[config.mk]
export PLATFORM = asap7
export DESIGN_NAME = i2c_apb_cmd_bridge
export DESIGN_NICKNAME = d
export VERILOG_FILES = /design/src/rtl/i2c_apb_cmd_bridge.sv
export SDC_FILE = /design/constraint.sdc
export NUM_CORES = 1
export LEC_CHECK = 0
export BUFFER_PORTS_ARGS = -buffer_cell BUFx2_ASAP7_75t_R
export CORE_MARGIN = 0.75
export CORE_UTILIZATION = 45
export CORNER = BC
export CTS_CLUSTER_DIAMETER = 8
export DETAILED_ROUTE_END_ITERATION = 16
export PLACE_DENSITY_LB_ADDON = 0.1
export SLEW_MARGIN = 20
export SYNTH_ARGS = -nofsm -noshare
export SYNTH_HDL_FRONTEND = slang
export SYNTH_SLANG_ARGS = --single-unit
[constraint.sdc]
# times in ps, capacitances in fF
create_clock -name clk -period 360 [get_ports clk]
set_clock_uncertainty 20 [all_clocks]
set_input_delay 36 -clock clk [delete_from_list [all_inputs] [get_ports clk]]
set_output_delay 36 -clock clk [all_outputs]
set_load 1 [all_outputs]
[src/rtl/i2c_apb_cmd_bridge.sv]
// ============================================================================
// i2c_apb_cmd_bridge : APB3 registers + TX FIFO + byte issue sequencer for the I2C actuator
// Revision 1.0
// ============================================================================
`default_nettype none

module i2c_apb_cmd_bridge #(
   parameter int FIFO_DEPTH     = 4,
   parameter int DV_HOLD        = 4,
   parameter int ACCEPT_TIMEOUT = 64
) (
   input  logic        clk,
   input  logic        rst,
   input  logic        psel,
   input  logic        penable,
   input  logic        pwrite,
   input  logic [3:0]  paddr,
   input  logic [31:0] pwdata,
   output logic [31:0] prdata,
   output logic        pready,
   output logic        pslverr,
   output logic [6:0]  o_taaddr6_0,
   output logic [7:0]  o_wdata,
   output logic        o_write,
   output logic        o_apb_dv,
   input  logic        i_rdbsybar,
   input  logic        i_i2c_err,
   output logic        o_irq
);

   localparam int          AW        = (FIFO_DEPTH > 1) ? $clog2(FIFO_DEPTH) : 1;
   localparam logic [4:0]  DEPTH_L   = 5'(FIFO_DEPTH);
   localparam logic [7:0]  HOLD_LAST = 8'(DV_HOLD - 1);
   localparam logic [15:0] TO_LAST   = 16'(ACCEPT_TIMEOUT - 1);

   typedef enum logic [2:0] {
      S_IDLE   = 3'd0,
      S_LOAD   = 3'd1,
      S_HOLD   = 3'd2,
      S_ACCEPT = 3'd3,
      S_XFER   = 3'd4
   } state_t;

   state_t        state, state_nx;
   logic [7:0]    mem [FIFO_DEPTH];
   logic [AW-1:0] wr_ptr, rd_ptr;
   logic [4:0]    level;
   logic          full, empty, busy;
   logic [6:0]    addr_reg;
   logic          irq_en_done, irq_en_err;
   logic          done, err, timeout;
   logic [7:0]    dv_cnt;
   logic [15:0]   to_cnt;

   logic          wr_acc, rd_acc;
   logic [1:0]    sel;
   logic          wr_addr, wr_tx, wr_ctrl, wr_stat;
   logic          err_tx, err_addr, err_start;
   logic          push, ctrl_ok, start_go, flush_go;
   logic          pop, abort, set_done, set_to, set_err;
   logic          unused_bits;

   assign full  = (level == DEPTH_L);
   assign empty = (level == 5'd0);
   assign busy  = (state != S_IDLE);

   assign wr_acc  = psel & penable & pwrite;
   assign rd_acc  = psel & penable & ~pwrite;
   assign sel     = paddr[3:2];
   assign wr_addr = wr_acc & (sel == 2'd0);
   assign wr_tx   = wr_acc & (sel == 2'd1);
   assign wr_ctrl = wr_acc & (sel == 2'd2);
   assign wr_stat = wr_acc & (sel == 2'd3);

   // Rejected accesses have no side effects at all
   assign err_tx    = wr_tx & full;
   assign err_addr  = wr_addr & busy;
   assign err_start = wr_ctrl & pwdata[0] & empty;
   assign pslverr   = err_tx | err_addr | err_start;
   assign pready    = 1'b1;

   assign push     = wr_tx & ~full;
   assign ctrl_ok  = wr_ctrl & ~err_start;
   assign start_go = ctrl_ok & pwdata[0] & ~busy;
   assign flush_go = ctrl_ok & pwdata[1] & ~busy & ~start_go;
   assign set_err  = i_i2c_err | set_to;

   assign unused_bits = ^{pwdata[31:8], paddr[1:0]};

   always_comb begin
      prdata = '0;
      if (rd_acc) begin
         case (sel)
            2'd0:    prdata[6:0] = addr_reg;
            2'd2:    prdata[3:2] = {irq_en_err, irq_en_done};
            2'd3:    prdata = {19'd0, level, 2'd0, empty, full, timeout, err, done, busy};
            default: prdata = '0;
         endcase
      end
   end

   always_ff @(posedge clk) begin
      if (rst) state <= S_IDLE;
      else     state <= state_nx;
   end

   always_comb begin
      state_nx = state;
      pop      = 1'b0;
      abort    = 1'b0;
      set_done = 1'b0;
      set_to   = 1'b0;
      o_apb_dv = 1'b0;
      o_write  = 1'b0;
      case (state)
         S_IDLE: if (start_go) state_nx = S_LOAD;
         S_LOAD: begin
            o_write = 1'b1;
            if (i_rdbsybar) begin
               pop      = 1'b1;
               state_nx = S_HOLD;
            end
         end
         S_HOLD: begin
            o_write  = 1'b1;
            o_apb_dv = 1'b1;
            if (dv_cnt == HOLD_LAST) state_nx = S_ACCEPT;
         end
         S_ACCEPT: begin
            if (!i_rdbsybar) begin
               state_nx = S_XFER;
            end else if (to_cnt == TO_LAST) begin
               set_to   = 1'b1;
               state_nx = S_IDLE;
            end
         end
         S_XFER: begin
            if (i_rdbsybar) begin
               if (!empty) begin
                  state_nx = S_LOAD;
               end else begin
                  set_done = 1'b1;
                  state_nx = S_IDLE;
               end
            end
         end
         default: state_nx = S_IDLE;
      endcase
      // An actuator error overrides whatever the sequencer was about to do
      if (busy && i_i2c_err) begin
         abort    = 1'b1;
         pop      = 1'b0;
         set_done = 1'b0;
         set_to   = 1'b0;
         state_nx = S_IDLE;
      end
   end

   always_ff @(posedge clk) begin
      if (rst) begin
         for (int i = 0; i < FIFO_DEPTH; i++) mem[i] <= '0;
         wr_ptr      <= '0;
         rd_ptr      <= '0;
         level       <= '0;
         o_wdata     <= '0;
         o_taaddr6_0 <= '0;
         addr_reg    <= '0;
         irq_en_done <= 1'b0;
         irq_en_err  <= 1'b0;
         done        <= 1'b0;
         err         <= 1'b0;
         timeout     <= 1'b0;
         o_irq       <= 1'b0;
         dv_cnt      <= '0;
         to_cnt      <= '0;
      end else begin
         if (abort || flush_go) begin
            wr_ptr <= '0;
            rd_ptr <= '0;
            level  <= '0;
         end else begin
            if (push) begin
               mem[wr_ptr] <= pwdata[7:0];
               wr_ptr      <= wr_ptr + 1'b1;
            end
            if (pop) rd_ptr <= rd_ptr + 1'b1;
            case ({push, pop})
               2'b10:   level <= level + 5'd1;
               2'b01:   level <= level - 5'd1;
               default: level <= level;
            endcase
         end
         if (pop)      o_wdata     <= mem[rd_ptr];
         if (start_go) o_taaddr6_0 <= addr_reg;
         if (wr_addr && !busy) addr_reg <= pwdata[6:0];
         if (ctrl_ok) begin
            irq_en_done <= pwdata[2];
            irq_en_err  <= pwdata[3];
         end
         // W1C clears lose against a same-cycle set
         done    <= set_done | (done    & ~(wr_stat & pwdata[1]));
         err     <= set_err  | (err     & ~(wr_stat & pwdata[2]));
         timeout <= set_to   | (timeout & ~(wr_stat & pwdata[3]));
         o_irq   <= (done & irq_en_done) | ((err | timeout) & irq_en_err);
         dv_cnt  <= (state == S_HOLD)   ? dv_cnt + 8'd1  : 8'd0;
         to_cnt  <= (state == S_ACCEPT) ? to_cnt + 16'd1 : 16'd0;
      end
   end

endmodule

`default_nettype wire

# After elaboration in Yosys (flattened, before gate mapping)
# Memories as Yosys holds them, arrays and structs flattened. A register that Yosys moved wholly into a read port is not among the register bits.
# Index checks and enable logic that the tools add are counted.
# op_classes
muxes,37
reduce_logical,16
bitwise,44
eq_ne,17
n_addsub,6
# op_table
operator,n
$and 1x1->1,26
$mux 1,22
$mux 3,6
$add 16x1->16 const B,1
$eq 16x6->1 const B,1
$pmux 3 s5,1
$mux 13,1
$not 1->1,10
$pmux 5 s2,1
$reduce_or 2->1,5
$add 8x1->8 const B,1
$eq 8x2->1 const B,1
$mux 8,1
$ne 2x2->1 const B,4
$or 1x1->1,8
$reduce_or 8->1,1
$eq 2x2->1 const B,3
$eq 3x2->1 const B,2
$mux 6,1
$pmux 2 s3,1
$pmux 3 s2,1
$add 5x1->5 const B,1
$eq 5x3->1 const B,1
$logic_not 5->1,1
16 further kinds,19
# totals
mem_count,1
reg_bits,56
ramBits,32
output_inout_bits,52
in_bits,43
# memory_table
memory,depth,word_bits,read_ports,rd_clocked_by_memory_dff,write_ports,line,source
mem,4,8,1,1,4,45,logic [7:0] mem [FIFO_DEPTH];

# Depth between registers and ports, before layout
# Gate-level depths: netlist of the first run.
# logic_depth
ltp_word,17
mapped_depth,12
ltp_nobuf,10

# Least setup slack after synthesis of the first run
# Ideal clock, no wire load.
# synth_path
path_type,reg-to-reg
start,register level[3]
end,register level[3]
arrival_ps,263.2
stages_incl_launch_ff,12
slack_ps,62.6
synth_period_minus_slack_ps,297.4
cell_sequence,DFFHQNx1 BUFx6f AND4x2 AO211x2 OA21x2 BUFx2 FAx1 INVx1 FAx1 OA211x2 OR3x1 AOI21x1
# synth_between
elab_chain_cells,10
word_cells_on_any_way,21
# synth_lines
item,line,source
"start, declared",47,logic [4:0] level;
"start signal, assigned",188,2'b10: level <= level + 5'd1;
"start signal, assigned",189,2'b01: level <= level - 5'd1;
"start signal, assigned",190,default: level <= level;
$logic_not 5->1,64,assign empty = (level == 5'd0);
$and 1x1->1,78,assign err_start = wr_ctrl & pwdata[0] & empty;
$not 1->1,83,assign ctrl_ok = wr_ctrl & ~err_start;
$and 1x1->1,83,
$and 1x1->1 (2 in series),84,assign start_go = ctrl_ok & pwdata[0] & ~busy;
$not 1->1,85,assign flush_go = ctrl_ok & pwdata[1] & ~busy & ~start_go;
$and 1x1->1,85,
$logic_or 1x1->1,177,if (abort || flush_go) begin
$reduce_or 2->1 (no line),-,
# Several ways; a longest one is shown, not always the timed one.
# A chain may end at the register's enable or synchronous reset.

# Final worst setup path of the first run
# Ends and elaborated chain as after synthesis.

==> results.py, run 1 <==
metrics = {
    "power_and_ir_drop": {
        "p_leak_nw": 50.85,
        "finalPower_mw": 0.8558,
        "ir_worst_vdd_mv": 2.632,
        "p_per_area_nw_per_um2": 10570,
    },
    "floorplanning": {
        "io_pins": 95,
        "start_util": 0.4570,
        "die_h_um": 14.37,
        "num_rows": 47,
        "fp.dieArea_sq_um": 206.5,
        "die_w_um": 14.37,
        "core_region_area_sq_um": 163.1,
    },
    "logic_synthesis": {
        "synth.distinct_cells": 40,
        "synth_top_area_frac": 0.3756,
        "synth_top_area_cell": "DFFHQNx1",
        "netlist_area_sq_um": 74.53,
        "synth_cells": 562,
        "yosysSeqAreaShare": 0.3756,
        "yosysWarnings": 1,
        "synth_area_leaders": "DFFHQNx1 (38%), NAND2x1 (6.3%), NOR3x1 (5.4%), OA211x2 (4.9%), AND3x1 (4.3%)",
        "ys_seq_elements": 96,
        "syn_area_per_cell_sq_um": 0.1326,
    },
    "setup_path": {
        "path_class": "reg2reg",
        "r2r_cells": 9,
        "regToRegSetupSlack_ps": 52,
        "cp-end-kind": "flop",
        "cp_data_arrival_time_ps": 326,
        "r2r_end": "level[3]$_SDFFE_PP0P_",
        "cp-start-kind": "flop",
        "worstReg2RegStart": "level[3]$_SDFFE_PP0P_",
        "required_ps": 378,
        "cp_max_fo": 7,
    },
    "drt": {
        "first_pass_iters": 3,
        "drc": 0,
        "vias_per_cell": 6.999,
        "num_vias": 4969,
        "drt_wl_total_um": 1379,
        "routedWlPerCell_um": 1.942,
        "ant_nets": 0,
        "drt_iter0_markers": 92,
    },
    "cells_and_area": {
        "reg_top3": "mem (32), to_cnt (16)",
        "top_register": "mem",
        "largest_reg_flops": 32,
        "stdcell_area_sq_um": 80.96,
        "diodes": 0,
        "area_delta_synth_final_pct": 8.627,
        "instances_no_fill": 710,
        "fin_nets": 656,
        "drive_gt1_frac": 0.3101,
        "fin_util": 0.4964,
    },
    "hold_path": {
        "min_to": "done$_SDFF_PP0_",
        "hp-class": "in2reg",
        "whs_path_depth": 4,
        "hp-start": "pwdata[1]",
    },
    "place": {
        "hpwl_um": 979.5,
        "place_area_sq_um": 76.85,
        "routabilityCongestion": 0.5424,
        "io_buffers": 47,
        "dpl.cell_count": 671,
    },
    "clock_network": {
        "cts.sinks": 96,
        "cts-buffers-inserted": 9,
        "cts_max_path_buffers": 2,
        "cts_tree": "built",
        "clock_latency_ps": 49,
        "ctsResizeCount": 0,
        "htreeDepth": 3,
        "clk_pin_slew_ps": 20,
        "clockRootBuffer": "BUFx4",
    },
    "sta": {
        "finalCriticalPeriod_ps": 308.2,
        "setup_viol": 0,
        "fin_crit_sh": 0.8561,
        "tns_ps": 0,
        "relSlewSlack": 0.6710,
        "rsz0062_at_grt": "false",
        "worst_slew_pin_slew_ps": 105.3,
        "clock.fmax_mhz": 3245,
        "drv_slew": 0,
        "finalHoldViolations": 0,
    },
    "global_route": {
        "grt_overflow": 0,
        "use_m2": 0.1952,
        "m3_usage": 0.1539,
        "grt_pass1_wl_um": 2191,
        "use_m4": 0.01930,
        "grtUsageTotal": 0.08199,
        "grt_max_degree": 32,
        "first_global_vias": 4565,
        "top_usage_layer": "M2",
    },
    "flow_run": {
        "cap_violations": 0,
    },
    "outcome": {
        "status": "finished, final reports clean",
    },
}
power breakdown:
| group | leakage (nW) | total (mW) | internal [mW] | switching, mW |
|---|---|---|---|---|
| clock network | 2.13 | 0.311 | 0.171 | 0.140 |
| logic | 32.9 | 0.125 | 0.0510 | 0.0736 |
| registers | 15.8 | 0.420 | 0.412 | 0.00819 |
repair_timing:
item / 4_1_cts / 5_1_grt
hold endpoints to repair: 44 / 2
setup endpoints to repair: 0 / 0
hold buffers: 22 / 1
setup buffers: 0 / 0
worst max-delay path by stage:
stage,from,to,slack [ps],cells past startpoint
2_1_floorplan,level[3]$_SDFFE_PP0P_,level[3]$_SDFFE_PP0P_,63,11
3_3_place_gp,level[3]$_SDFFE_PP0P_,level[3]$_SDFFE_PP0P_,60,9
3_5_place_dp,level[3]$_SDFFE_PP0P_,level[3]$_SDFFE_PP0P_,58,9
4_1_cts,level[3]$_SDFFE_PP0P_,level[3]$_SDFFE_PP0P_,53,9
5_1_grt,level[3]$_SDFFE_PP0P_,level[3]$_SDFFE_PP0P_,46,9
6_report,level[3]$_SDFFE_PP0P_,level[3]$_SDFFE_PP0P_,52,9
placed cells by master, fill, tap and decap left out, drive strengths merged:
master | synthesis | routed
AND2 | 20 | 20
AND3 | 38 | 38
AND4 | 7 | 7
AND5 | 6 | 6
AO21 | 41 | 41
AO211 | 2 | 2
AO31 | 1 | 1
AO32 | 1 | 1
AOI21 | 8 | 8
AOI211 | 3 | 3
AOI22 | 6 | 6
BUF | 56 | 90
DFFHQN | 96 | 96
FA | 2 | 2
INV | 55 | 56
NAND2 | 54 | 54
NAND3 | 5 | 5
NOR2 | 15 | 15
NOR3 | 25 | 25
OA21 | 16 | 16
OA211 | 31 | 31
OAI21 | 9 | 9
OAI22 | 14 | 14
OR2 | 7 | 7
OR3 | 17 | 17
OR4 | 10 | 10
OR5 | 6 | 6
TIEHI | 1 | 1
TIELO | 1 | 20
XNOR2 | 1 | 1
XOR2 | 8 | 8
cells by family after synthesis:
logic type | share of synthesized area
AND/OR/NAND/NOR | 0.2930
AO/OA/AOI/OAI | 0.2034
adder cells (fa/ha/maj) | 0.005477
XOR/XNOR | 0.01937
buffers and inverters | 0.1019
other | 0.001174
flip-flops | 0.3756
synth_stat cells (all sizes together):
cell,n
TIELO,1
AO31,1
OA211,31
OR3,17
AND5,6
AOI211,3
AO211,2
AO32,1
DFFHQN,96
OAI22,14
OR5,6
OA21,16
AOI21,8
AND2,20
TIEHI,1
NOR2,15
XNOR2,1
XOR2,8
BUF,56
INV,55
FA,2
OR2,7
AND4,7
OAI21,9
AO21,41
AND3,38
NAND2,54
AOI22,6
OR4,10
NOR3,25
NAND3,5
metal layers:
layer / up-vias / routed length, um / share of wire
M6: 0 / 0 / 0
M7: - / 0 / 0
M5: 0 / 52 / 0.038
M3: 201 / 645 / 0.47
M4: 51 / 75 / 0.054
M1: 1995 / - / -
M2: 2722 / 605 / 0.44
worst max-delay path, stage by stage, from the launching register on:
cell and delay (ps):
DFFHQNx1 58, AND4x2 38, AO211x2 28, OA21x2 27, FAx1 24, INVx1 15, FAx1 18, OA211x2 35
OR3x1 23, AOI21x1 9
metrics by stage:
stage	setup slack, ps	hold WS (ps)
final	51.80	4.047
after global routing	45.77	1.620
after detailed placement	58.13	15.40
after floorplan	62.60	14.44
after global placement	60.43	15.13
after CTS	53.47	0.1017
layout make-up:
class	count	area, sq um
tie	21	0.9185
inverter	55	2.420
sequential	96	27.99
tap	94	2.741
clock inverter	1	0.1021
clock buffer	15	2.333
timing repair buffer	75	5.599
multi-input combinational	353	38.86
fill	898	82.13
(Power assumes the default switching activity.)
==> run 2, diff against run 1 <==
--- a/config.mk
+++ b/config.mk
@@ -11,6 +11,7 @@
 export CORNER = BC
 export CTS_CLUSTER_DIAMETER = 8
 export DETAILED_ROUTE_END_ITERATION = 16
+export HOLD_SLACK_MARGIN = 15.0
 export PLACE_DENSITY_LB_ADDON = 0.1
 export SLEW_MARGIN = 20
 export SYNTH_ARGS = -nofsm -noshare
==> results.py, run 2 (synthesis results as in run 1) <==
metrics = {
    "outcome": {
        "status": "finished, final reports clean",
    },
    "cells_and_area": {
        "area_delta_synth_final_pct": 10.19,
        "reg_top3": "mem (32), to_cnt (16)",
        "layout_commonest_cell": "DFFHQNx1",
        "top_register": "mem",
        "drive_gt1_frac": 0.3275,
        "diodes": 0,
        "stdcell_area_sq_um": 82.13,
        "fin_util": 0.5036,
        "fin_nets": 672,
        "layout_common_cells": "DFFHQNx1 (96), BUFx2 (87), INVx1 (54), NAND2x1 (54), AND3x1 (37)",
        "largest_reg_flops": 32,
    },
    "setup_path": {
        "crit_top_cell": "FAx1",
        "slowest_stage": "DFFHQNx1",
        "crit_chain": "AND4x2, AO211x2, OA21x2, FAx1, INVx1, FAx1, OA211x2, OR3x1, AOI21x1",
        "cp_data_arrival_time_ps": 327,
        "path_class": "reg2reg",
        "required_ps": 378,
        "cp_max_fo": 7,
        "crit_path_max_incr_delay_ps": 58,
        "cp-start-kind": "flop",
        "cp-end-kind": "flop",
    },
    "sta": {
        "fin_crit_sh": 0.8583,
        "tns_ps": 0,
        "setup_viol": 0,
        "worst_slew_pin_slew_ps": 104.4,
        "finalCriticalPeriod_ps": 309.0,
        "drv_slew": 0,
        "relSlewSlack": 0.6739,
        "finalHoldViolations": 0,
        "clock.fmax_mhz": 3236,
        "rsz0062_at_grt": "false",
        "hold_slack_ps": 15.66,
    },
    "clock_network": {
        "clk_pin_slew_ps": 21,
        "cts.sinks": 96,
        "cts_max_path_buffers": 2,
        "ctsResizeCount": 0,
        "cts-buffers-inserted": 9,
        "cts_tree": "built",
        "htreeDepth": 3,
        "clockRootBuffer": "BUFx4",
        "clock_latency_ps": 49,
    },
    "floorplanning": {
        "fp.dieArea_sq_um": 206.5,
        "num_rows": 47,
        "die_h_um": 14.37,
        "core_region_area_sq_um": 163.1,
        "io_pins": 95,
        "start_util": 0.4570,
        "die_w_um": 14.37,
    },
    "place": {
        "routabilityCongestion": 0.5424,
        "io_buffers": 47,
        "hpwl_um": 979.5,
        "place_area_sq_um": 76.85,
    },
    "flow_run": {
        "cap_violations": 0,
    },
    "drt": {
        "routedWlPerCell_um": 1.939,
        "drc": 0,
        "ant_nets": 0,
        "first_pass_iters": 3,
        "drt_iter0_markers": 104,
        "drt_wl_total_um": 1408,
        "num_vias": 5043,
        "vias_per_cell": 6.946,
    },
    "global_route": {
        "grtUsageTotal": 0.08395,
        "grt_max_degree": 32,
        "grt_overflow": 0,
        "grt_pass1_wl_um": 2236,
        "first_global_vias": 4681,
    },
    "power_and_ir_drop": {
        "p_leak_nw": 51.91,
        "p_per_area_nw_per_um2": 10450,
        "ir_worst_vdd_mv": 2.633,
    },
    "hold_path": {
        "hp-class": "reg2reg",
    },
}
[run 2: cell count changes in the layout (fill, tap and decap cells not counted)]
cell,previous run,this run
BUFx2,71,87
[run 2: metrics by stage]
stage	cells	power, mW	worst slack, ps
6_report	726	0.8583	51.01
3_5_place_dp	671	0.5555	58.13
2_1_floorplan	581	0.5453	62.60
4_1_cts	726	0.8638	53.47
5_1_grt	726	0.8799	45.77
3_3_place_gp	671	0.5550	60.43
[run 2: power by group]
part	switching [mW]	total [mW]	internal, mW
logic	0.0743	0.127	0.0525
registers	0.00821	0.420	0.412
clock network	0.141	0.312	0.171
[run 2: final cells by class]
type | count | area, sq um
Clock inverter | 1 | 0.1021
Fill cell | 902 | 80.96
Tie cell | 21 | 0.9185
Inverter | 55 | 2.420
Multi-Input combinational cell | 353 | 38.86
Timing Repair Buffer | 91 | 6.765
Tap cell | 94 | 2.741
Clock buffer | 15 | 2.333
Sequential cell | 96 | 27.99
[run 2: final timing paths]
kind / start / to / slack (ps) / depth (start not counted)
hold reg to reg: mem[3][5]$_DFFE_PP_ / mem[3][5]$_DFFE_PP_ / 16 / 1
setup reg to reg: level[3]$_SDFFE_PP0P_ / level[3]$_SDFFE_PP0P_ / 51 / 9
hold / removal: mem[3][5]$_DFFE_PP_ / mem[3][5]$_DFFE_PP_ / 16 / 1
setup / recovery: level[3]$_SDFFE_PP0P_ / level[3]$_SDFFE_PP0P_ / 51 / 9
[run 2: metal layers]
metal / up-vias / track usage / routed length, um
M7: - / 0 / 0
M6: 0 / 0 / 0
M5: 0 / 0.03315 / 53
M4: 51 / 0.01854 / 79
M3: 215 / 0.1613 / 672
M2: 2749 / 0.1970 / 603
M1: 2028 / - / -
[run 2: worst max-delay path, delay by kind of cell, from the launching register on]
family                     cells  cell delay [ps]
and+or+nand+nor                2               61
DFF                            1               58
buffers and inverters          1               15
adders and majority gates      2               42
AOI/OAI and AO/OA              4               99
[run 2: repair_timing]
item	CTS	global route
hold buffers	39	0
endpoints found under the hold margin	46	0
setup buffers	0	0
